<file path="src/rtl/student_fir_seq.sv">
// student_fir_seq: sequential FIR filter peripheral on the student TL-UL bus.
// Software loads coefficients, pushes samples by register write, and the block
// runs one multiply-accumulate per cycle before saturating into RESULT.

package tlul_pkg;
  localparam logic [2:0] PUT_FULL_DATA    = 3'h0;
  localparam logic [2:0] PUT_PARTIAL_DATA = 3'h1;
  localparam logic [2:0] GET              = 3'h4;
  localparam logic [2:0] ACCESS_ACK       = 3'h0;
  localparam logic [2:0] ACCESS_ACK_DATA  = 3'h1;

  typedef struct packed {
    logic        a_valid;
    logic [2:0]  a_opcode;
    logic [2:0]  a_param;
    logic [1:0]  a_size;
    logic [7:0]  a_source;
    logic [31:0] a_address;
    logic [3:0]  a_mask;
    logic [31:0] a_data;
    logic        d_ready;
  } tl_h2d_t;

  typedef struct packed {
    logic        d_valid;
    logic [2:0]  d_opcode;
    logic [2:0]  d_param;
    logic [1:0]  d_size;
    logic [7:0]  d_source;
    logic        d_sink;
    logic [31:0] d_data;
    logic        d_error;
    logic        a_ready;
  } tl_d2h_t;
endpackage

module student_fir_seq #(
  parameter int NTAPS = 16,
  parameter int DW    = 16,
  parameter int CW    = 16
) (
  input  logic               clk_i,
  input  logic               rst_ni,
  input  tlul_pkg::tl_h2d_t  tl_i,
  output tlul_pkg::tl_d2h_t  tl_o,
  output logic               irq_o
);

  localparam int IW = $clog2(NTAPS);
  localparam int PW = DW + CW;
  localparam int AW = PW + IW;
  localparam logic [7:0] ADDR_CTRL   = 8'h00;
  localparam logic [7:0] ADDR_STATUS = 8'h04;
  localparam logic [7:0] ADDR_SAMPLE = 8'h08;
  localparam logic [7:0] ADDR_RESULT = 8'h0C;
  localparam logic [7:0] COEFF_BASE  = 8'h40;
  localparam int         COEFF_END   = 64 + 4 * NTAPS;
  localparam logic signed [63:0] SAT_MAX = 64'sh0000_0000_7FFF_FFFF;
  localparam logic signed [63:0] SAT_MIN = 64'shFFFF_FFFF_8000_0000;

  typedef enum logic [1:0] {ST_IDLE, ST_MAC, ST_DONE} state_e;

  state_e                state_q;
  logic                  en_q, ie_q, done_q, overrun_q;
  logic signed [DW-1:0]  x_q     [NTAPS];
  logic signed [CW-1:0]  coeff_q [NTAPS];
  logic signed [AW-1:0]  acc_q;
  logic [IW-1:0]         idx_q;
  logic [31:0]           result_q;

  logic                  d_valid_q, d_error_q;
  logic [2:0]            d_opcode_q;
  logic [1:0]            d_size_q;
  logic [7:0]            d_source_q;
  logic [31:0]           d_data_q;

  logic                  a_ready, accept, is_get, is_put, busy;
  logic [7:0]            addr, coeff_off;
  logic [IW-1:0]         coeff_idx;
  logic                  hit_ctrl, hit_status, hit_sample, hit_result, hit_coeff;
  logic                  req_err, wr_ok, wr_ctrl, wr_status, wr_sample, wr_coeff;
  logic                  clr, set_overrun;
  logic [31:0]           rdata;
  logic signed [PW-1:0]  prod;
  logic signed [AW-1:0]  prod_ext;
  logic signed [63:0]    acc_wide;
  logic [31:0]           acc_sat;
  logic                  unused_bits;

  assign a_ready   = !d_valid_q;
  assign accept    = tl_i.a_valid && a_ready;
  assign busy      = (state_q != ST_IDLE);
  assign addr      = tl_i.a_address[7:0];
  assign coeff_off = addr - COEFF_BASE;
  assign coeff_idx = coeff_off[IW+1:2];
  assign irq_o     = done_q && ie_q;
  assign unused_bits = ^{tl_i.a_param, tl_i.a_mask, tl_i.a_address, tl_i.a_data, coeff_off};

  // Decode the request, classify errors and derive the register write strobes.
  always_comb begin
    is_get      = (tl_i.a_opcode == tlul_pkg::GET);
    is_put      = (tl_i.a_opcode == tlul_pkg::PUT_FULL_DATA) ||
                  (tl_i.a_opcode == tlul_pkg::PUT_PARTIAL_DATA);
    hit_ctrl    = (addr == ADDR_CTRL);
    hit_status  = (addr == ADDR_STATUS);
    hit_sample  = (addr == ADDR_SAMPLE);
    hit_result  = (addr == ADDR_RESULT);
    hit_coeff   = (addr >= COEFF_BASE) && (int'(addr) < COEFF_END) && (addr[1:0] == 2'b00);
    req_err     = !(is_get || is_put) ||
                  !(hit_ctrl || hit_status || hit_sample || hit_result || hit_coeff) ||
                  (is_put && hit_result) ||
                  (is_put && hit_sample && (busy || !en_q)) ||
                  (is_put && hit_coeff && busy);
    set_overrun = accept && is_put && hit_sample && busy;
    wr_ok       = accept && is_put && !req_err;
    wr_ctrl     = wr_ok && hit_ctrl;
    wr_status   = wr_ok && hit_status;
    wr_sample   = wr_ok && hit_sample;
    wr_coeff    = wr_ok && hit_coeff;
    clr         = wr_ctrl && tl_i.a_data[1];
  end

  // Read mux; SAMPLE and unmapped addresses read as zero.
  always_comb begin
    rdata = '0;
    if (hit_ctrl)        rdata = {29'b0, ie_q, 1'b0, en_q};
    else if (hit_status) rdata = {29'b0, overrun_q, done_q, busy};
    else if (hit_result) rdata = result_q;
    else if (hit_coeff)  rdata = {{(32-CW){coeff_q[coeff_idx][CW-1]}}, coeff_q[coeff_idx]};
  end

  // Full-precision product for the current tap and saturation of the running sum.
  always_comb begin
    prod     = x_q[idx_q] * coeff_q[idx_q];
    prod_ext = {{(AW-PW){prod[PW-1]}}, prod};
    acc_wide = {{(64-AW){acc_q[AW-1]}}, acc_q};
    if (acc_wide > SAT_MAX)      acc_sat = 32'h7FFF_FFFF;
    else if (acc_wide < SAT_MIN) acc_sat = 32'h8000_0000;
    else                         acc_sat = acc_wide[31:0];
  end

  // Response channel: capture the answer at accept and hold it until d_ready.
  always_ff @(posedge clk_i or negedge rst_ni) begin
    if (!rst_ni) begin
      d_valid_q  <= 1'b0;
      d_error_q  <= 1'b0;
      d_opcode_q <= '0;
      d_size_q   <= '0;
      d_source_q <= '0;
      d_data_q   <= '0;
    end else if (accept) begin
      d_valid_q  <= 1'b1;
      d_error_q  <= req_err;
      d_opcode_q <= is_get ? tlul_pkg::ACCESS_ACK_DATA : tlul_pkg::ACCESS_ACK;
      d_size_q   <= tl_i.a_size;
      d_source_q <= tl_i.a_source;
      d_data_q   <= (is_get && !req_err) ? rdata : 32'h0;
    end else if (d_valid_q && tl_i.d_ready) begin
      d_valid_q  <= 1'b0;
    end
  end

  always_comb begin
    tl_o          = '0;
    tl_o.d_valid  = d_valid_q;
    tl_o.d_opcode = d_opcode_q;
    tl_o.d_size   = d_size_q;
    tl_o.d_source = d_source_q;
    tl_o.d_data   = d_data_q;
    tl_o.d_error  = d_error_q;
    tl_o.a_ready  = a_ready;
  end

  // CTRL enable bits; clr is a pulse and is never stored.
  always_ff @(posedge clk_i or negedge rst_ni) begin
    if (!rst_ni) begin
      en_q <= 1'b0;
      ie_q <= 1'b0;
    end else if (wr_ctrl) begin
      en_q <= tl_i.a_data[0];
      ie_q <= tl_i.a_data[2];
    end
  end

  // Sticky status flags: clr first, then hardware set, then software W1C.
  always_ff @(posedge clk_i or negedge rst_ni) begin
    if (!rst_ni) begin
      done_q    <= 1'b0;
      overrun_q <= 1'b0;
    end else if (clr) begin
      done_q    <= 1'b0;
      overrun_q <= 1'b0;
    end else begin
      if (state_q == ST_DONE)                   done_q <= 1'b1;
      else if (wr_status && tl_i.a_data[1])     done_q <= 1'b0;
      if (set_overrun)                          overrun_q <= 1'b1;
      else if (wr_status && tl_i.a_data[2])     overrun_q <= 1'b0;
    end
  end

  // Coefficient storage, only writable while the engine is idle.
  always_ff @(posedge clk_i or negedge rst_ni) begin
    if (!rst_ni) begin
      for (int k = 0; k < NTAPS; k++) coeff_q[k] <= '0;
    end else if (wr_coeff) begin
      coeff_q[coeff_idx] <= tl_i.a_data[CW-1:0];
    end
  end

  // Filter engine: shift in the sample, walk the taps, then saturate into RESULT.
  always_ff @(posedge clk_i or negedge rst_ni) begin
    if (!rst_ni) begin
      state_q  <= ST_IDLE;
      acc_q    <= '0;
      idx_q    <= '0;
      result_q <= '0;
      for (int k = 0; k < NTAPS; k++) x_q[k] <= '0;
    end else if (clr) begin
      state_q  <= ST_IDLE;
      acc_q    <= '0;
      idx_q    <= '0;
      result_q <= '0;
      for (int k = 0; k < NTAPS; k++) x_q[k] <= '0;
    end else begin
      case (state_q)
        ST_IDLE: begin
          if (wr_sample) begin
            for (int k = NTAPS - 1; k > 0; k--) x_q[k] <= x_q[k-1];
            x_q[0]  <= tl_i.a_data[DW-1:0];
            acc_q   <= '0;
            idx_q   <= '0;
            state_q <= ST_MAC;
          end
        end
        ST_MAC: begin
          acc_q <= acc_q + prod_ext;
          idx_q <= idx_q + 1'b1;
          if (idx_q == IW'(NTAPS - 1)) state_q <= ST_DONE;
        end
        ST_DONE: begin
          result_q <= acc_sat;
          state_q  <= ST_IDLE;
        end
        default: state_q <= ST_IDLE;
      endcase
    end
  end

endmodule
</file>
<file path="config.mk">
export PLATFORM = asap7
export DESIGN_NAME = student_fir_seq
export DESIGN_NICKNAME = d
export VERILOG_FILES = /design/src/rtl/student_fir_seq.sv
export SDC_FILE = /design/constraint.sdc
export NUM_CORES = 2
export LEC_CHECK = 0
export BUFFER_PORTS_ARGS = -buffer_cell BUFx2_ASAP7_75t_R
export CAP_MARGIN = 40
export CORE_UTILIZATION = 60
export CORNER = TC
export CTS_BUF_LIST = BUFx4_ASAP7_75t_R
export DETAILED_ROUTE_END_ITERATION = 16
export HOLD_SLACK_MARGIN = 15.0
export PLACE_DENSITY_LB_ADDON = 0.08
export SLEW_MARGIN = 25
export SYNTH_ARGS = -nofsm -noshare
export SYNTH_HDL_FRONTEND = slang
export SYNTH_SLANG_ARGS = --single-unit
export TNS_END_PERCENT = 1
</file>
<file path="constraint.sdc">
# times in ps, capacitances in fF
create_clock -name clk_i -period 2630 [get_ports clk_i]
set_clock_uncertainty 15 [all_clocks]
set_input_delay 526 -clock clk_i [delete_from_list [all_inputs] [get_ports clk_i]]
set_output_delay 526 -clock clk_i [all_outputs]
set_load 5 [all_outputs]
</file>
# ---- After elaboration in Yosys (flattened, before gate mapping)
# Index checks and enable logic that the tools add are counted.
dict set report totals {
  in_bits 88
  out_inout_bits 53
  word_cells 166
  register_bits 637
}
dict set report op_classes {
  n_addsub 3
  bitwise 2
  eq_ne 10
  n_mul 1
  n_mux 43
  reduce_logical 54
  magnitude_cmp 7
}
# op n
set ops {}
lappend ops {{2-to-1 mux 256 bit} 3}
lappend ops {{2-to-1 mux 32 bit} 9}
lappend ops {{bitwise mux 256 bit} 1}
lappend ops {{binary-select mux 16 bit (select 4 bit)} 3}
lappend ops {{2-to-1 mux 16 bit} 7}
lappend ops {{2-to-1 mux 36 bit} 2}
lappend ops {{one-hot mux 36 bit (2 select lines)} 1}
lappend ops {{demux 16 bit (select 4 bit)} 1}
lappend ops {{adder 36 x 32 -> 36 bit} 1}
lappend ops {{greater-than comparator 36 x 32 -> 1 bit (second input constant)} 1}
lappend ops {{less-than comparator 36 x 32 -> 1 bit (second input constant)} 1}
lappend ops {{multiplier 16 x 16 -> 32 bit} 1}
lappend ops {{logical AND 1 bit} 23}
lappend ops {{== test 8 x 4 -> 1 bit (second input constant)} 2}
lappend ops {{logical OR 1 bit} 11}
lappend ops {{>= comparator 5 bit (second input constant)} 2}
lappend ops {{inverter 4 -> 5 bit} 2}
lappend ops {{nonzero test 2 bit} 5}
lappend ops {{2-to-1 mux 1 bit} 9}
lappend ops {{nonzero test 3 bit} 3}
lappend ops {{== test 8 x 3 -> 1 bit (second input constant)} 1}
lappend ops {{>= comparator 8 x 7 -> 1 bit (second input constant)} 1}
lappend ops {{logical NOT 8 bit} 1}
lappend ops {{less-than comparator 8 bit (second input constant)} 1}
lappend ops {{17 further kinds} 28}

# ---- Logic depth before layout (Yosys ltp)
dict set report depth {
  word_depth 17
  ltp_mapped 43
  mapped_depth_nobuf 30
}

# ---- Worst setup path after synthesis
# Ideal clock, no wire load.
dict set report synth_path {
  path_kind {flip-flop to flip-flop}
  startpoint {reg idx_q[0]}
  endpoint {reg acc_q[35]}
  n_path_buf 14
  path_slack_ps 1213.5
  synth_period_minus_slack_ps 1416.5
  setup_time_ps 22.4
  required_time_ps 2592.6
  t_arrival_ps 1379.0
  path_stages_with_launch 39
  path_cell_list {DFFASRHQNx1 -> BUFx12f -> BUFx12f -> BUFx3 -> BUFx6f -> BUFx3 -> BUFx3 -> BUFx2 -> BUFx2 -> BUFx2 -> BUFx2 -> BUFx2 -> BUFx2 -> NAND2x1 -> OA211x2 -> OR3x1 -> AND3x1 -> AO21x1 -> (+3 left out) -> FAx1 -> FAx1 -> INVx1 -> FAx1 -> INVx1 -> FAx1 -> FAx1 -> INVx1 -> FAx1 -> MAJx2 -> MAJx2 -> MAJx2 -> MAJx2 -> MAJx2 -> MAJx2 -> OR3x1 -> OA211x2 -> NAND2x1}
}
dict set report synth_between {
  elab_chain_len 8
  word_cells_on_any_way 11
  cone_classes {add/sub: 1; mul: 1; mux: 8; bitwise: 1}
}
# element line_no
set synth_lines {}
lappend synth_lines {{start, declared} 68} ;# logic [IW-1:0] idx_q;
lappend synth_lines {{start signal, assigned} 237} ;# idx_q <= idx_q + 1'b1;
lappend synth_lines {{inverter 4 -> 5 bit (not written as such) (*)} 134} ;# prod = x_q[idx_q] * coeff_q[idx_q];
lappend synth_lines {{binary-select mux 16 bit (select 4 bit)} 134}
lappend synth_lines {{2-to-1 mux 16 bit (not written as such) (2 in series)} 134}
lappend synth_lines {{multiplier 16 x 16 -> 32 bit (*)} 134}
lappend synth_lines {{adder 36 x 32 -> 36 bit (*)} 236} ;# acc_q <= acc_q + prod_ext;
lappend synth_lines {{one-hot mux 36 bit (2 select lines) (*)} 225} ;# case (state_q)
lappend synth_lines {{2-to-1 mux 36 bit (*)} 218} ;# end else if (clr) begin
lappend synth_lines {{end signal, assigned} 236}
lappend synth_lines {{end, declared} 67} ;# logic signed [AW-1:0] acc_q;
# Every way passes the cells marked *; elsewhere a longest branch is shown, timed or not. The select of a mux whose other input is x is not followed.
# A chain may end at the register's enable or synchronous reset.

# ---- Worst setup path after layout
# Ends and elaborated chain as after synthesis.

==> flow_metrics.tcl <==
set metrics [dict create \
    status "complete, no violations" \
    yosys.cell_types.count 48 \
    initialDrtViolationCount 1543 \
    power_uw 600 \
    coreArea_um2 1150 \
    drc 0 \
    die_h_um 36.0 \
    cp.depth 27 \
    detailed_place.area_um2 715 \
    wl_per_cell_um 2.51 \
    clk_latency_ps 126 \
    hold_violations 0 \
    multi_input_comb_area_um2 379 \
    synth_seq_cells 635 \
    io_pins 141 \
    ys.flop_type "DFFASRHQNx1" \
    drt_wl_total_um 15900 \
    fmax_mhz 635 \
    fin_area_um2 740 \
    syn-cell-area_um2 694 \
    cts_num_sinks 635 \
    cts_tree "done" \
    rsz0062_at_grt "no" \
    r2r_start "idx_q[0]" \
    postCtsSetupBuffers 0 \
    vdd_drop_max_mv 0.652 \
    period_needed_ps 1574 \
    cp_slowest_cell "FAx1" \
    htreeDepth 3 \
    seq_area_frac_synth_pct 34.7 \
    dr.pass1.iters 5 \
    ant_nets 0 \
    die_area_um2 1300 \
    leakagePower_uw 0.679 \
    synth_most_common_cell "INVx1" \
    fin_tns_setup_ps 0 \
    synth_common_cells "INVx1 (942), DFFASRHQNx1 (635), OA211x2 (594), NAND2x1 (527), AO21x1 (433)" \
    dp_hpwl_um 10400 \
    setup_viol 0 \
    nFillCells 6515 \
    viasPerCell 7.94 \
    crit_path_start_kind "flip-flop" \
    synth_cells 5479 \
    grt-ovfl-total 0 \
    end_kind "flip-flop" \
    maxSlewViolCount 0 \
    grt_pass1_vias 44400 \
    hold_depth 1 \
    slew_headroom_pct 17.3 \
    max_stage_delay_ps 189 \
    grt_max_degree 204 \
    async_reset_ff_share_pct 100 \
    syn_area_per_cell_um2 0.127 \
    ctsHoldBuffers 0 \
    yosysTopAreaCell "DFFASRHQNx1" \
    ys_warn_count 1 \
    vias 50400 \
    start_util_pct 60.6 \
    reg2reg_depth 27 \
    r2r_end "acc_q[35]" \
    required_ps 2712 \
    post-route-period-util_pct 59.9 \
    rrSetupSlack_ps 1056 \
    clkTransAtPathRegs_ps 19 \
    cts_root_buf "BUFx4" \
    holdCritStartpoint "result_q[4]" \
    p_per_area_nw_per_um2 811 \
    crit_type "reg2reg" \
    die_width_um 36.0 \
    grt_first_pass_wirelength_um 24500 \
    fp-row-count 125 \
    hold_end "result_q[4]" \
    drv_cap 0 \
    port_buffers 87 \
    nets 6346 \
    drive_gt1_share_pct 28.1 \
    cp.buffers_inverters 5 \
    cts_buffers 112 \
    hp-class "reg2reg" \
    area_delta_synth_final_pct 6.59 \
    crit_family "adder cells" \
    cpMostUsedCell "MAJx2" \
    critPathArrivalTime_ps 1657 \
    ys_top_cells_by_area "DFFASRHQNx1 (35%), OA211x2 (10%), FAx1 (8.5%)" \
    globalplace.congestion 0.592 \
    grtUsageTotal_pct 14.6 \
    critPathMaxFanout 59 \
    diodes 0 \
    yosys.area.top_type_share_pct 34.7 \
    cts_resized 0 \
    worst_pin_slew_ps 265 \
    regArea_um2 241 \
    clock_path_buffers 3 \
]
==> worst max path at each step <==
stage	start	end	slack [ps]
floorplan	idx_q[0]	acc_q[35]	1214
global placement	idx_q[0]	acc_q[35]	1048
detailed placement	idx_q[0]	acc_q[35]	1083
CTS	idx_q[0]	acc_q[35]	1074
global route	idx_q[0]	acc_q[35]	1001
finish	idx_q[0]	acc_q[35]	1056
==> layout make-up <==
type                    instances  share of cell area (%)
tie cells                     641                    3.79
well taps                     313                    1.23
inverters                     943                    5.58
flip-flops and latches        635                    32.5
repair buffers                182                    3.12
clock buffers                 165                    2.28
multi-input cells            3455                    51.2
clock inverters                20                   0.256
==> cell usage in the layout (no fill, tap or decap), drive strengths merged, types with 57 or more instances in the layout <==
cell type,instances
AND2,267
AND3,103
AO21,434
BUF,347
DFFASRHQN,635
FA,288
INV,961
NAND2,528
NOR2,226
OA21,193
OA211,594
OR3,358
TIEHI,635
XNOR2,104
XOR2,57
==> where the power goes <==
part | switching, uW | internal [uW] | total [uW]
Clock | 109 | 113 | 222
Sequential | 1.92 | 196 | 198
Combinational | 102 | 77.8 | 180
==> layer usage <==
| metal | share of wire (%) | wire length (um) | global-route usage, % | vias up |
|---|---|---|---|---|
| M6 | 0.019 | 3 | 0 | 0 |
| M7 | 0 | 0 | 0 | - |
| M1 | - | - | - | 17600 |
| M5 | 1.7 | 279 | 2.05 | 4 |
| M4 | 15 | 2330 | 3.65 | 320 |
| M2 | 32 | 5160 | 35.1 | 28500 |
| M3 | 51 | 8180 | 30.7 | 4017 |
==> cells by family after synthesis <==
family	Yosys count	synth area share, %
other cells	2	0.0126
xor+xnor	161	3.73
simple gates	1553	19.7
buf+inv	1387	10.7
fa+ha+maj	340	9.45
flops	635	34.7
compound gates	1401	21.7
==> worst reg2reg max path, delay by kind of cell, from the launching register on <==
kind,cells,stage delay (ps)
flip-flops,1,136
adder cells (fa/ha/maj),10,691
AND/OR/NAND/NOR,7,231
buffers and inverters,5,319
AO/OA/AOI/OAI,5,155
==> sequential cells by signal, indices dropped and copies added (netlist names) <==
| signal | flops |
|---|---|
| overrun_q | 1 |
| d_data_q | 32 |
| ie_q | 1 |
| d_valid_q | 1 |
| idx_q | 4 |
| x_q | 256 |
| d_error_q | 1 |
| d_source_q | 8 |
| state_q | 2 |
| en_q | 1 |
| done_q | 1 |
| result_q | 32 |
| d_opcode_q | 1 |
| coeff_q | 256 |
| d_size_q | 2 |
| acc_q | 36 |
==> stage by stage <==
step | cells | hold slack, ps | setup slack (ps) | util (%)
final | 6354 | 40.8 | 1056 | 64.6
after global routing | 6354 | 42.0 | 1001 | 64.6
after CTS | 6337 | 41.1 | 1074 | 64.0
after detailed placement | 6152 | 41.6 | 1083 | 62.4
after global placement | 6141 | 41.1 | 1048 | 62.1
after floorplan | 6118 | 38.8 | 1214 | -
No activity file was read; power rests on OpenSTA's default activity.
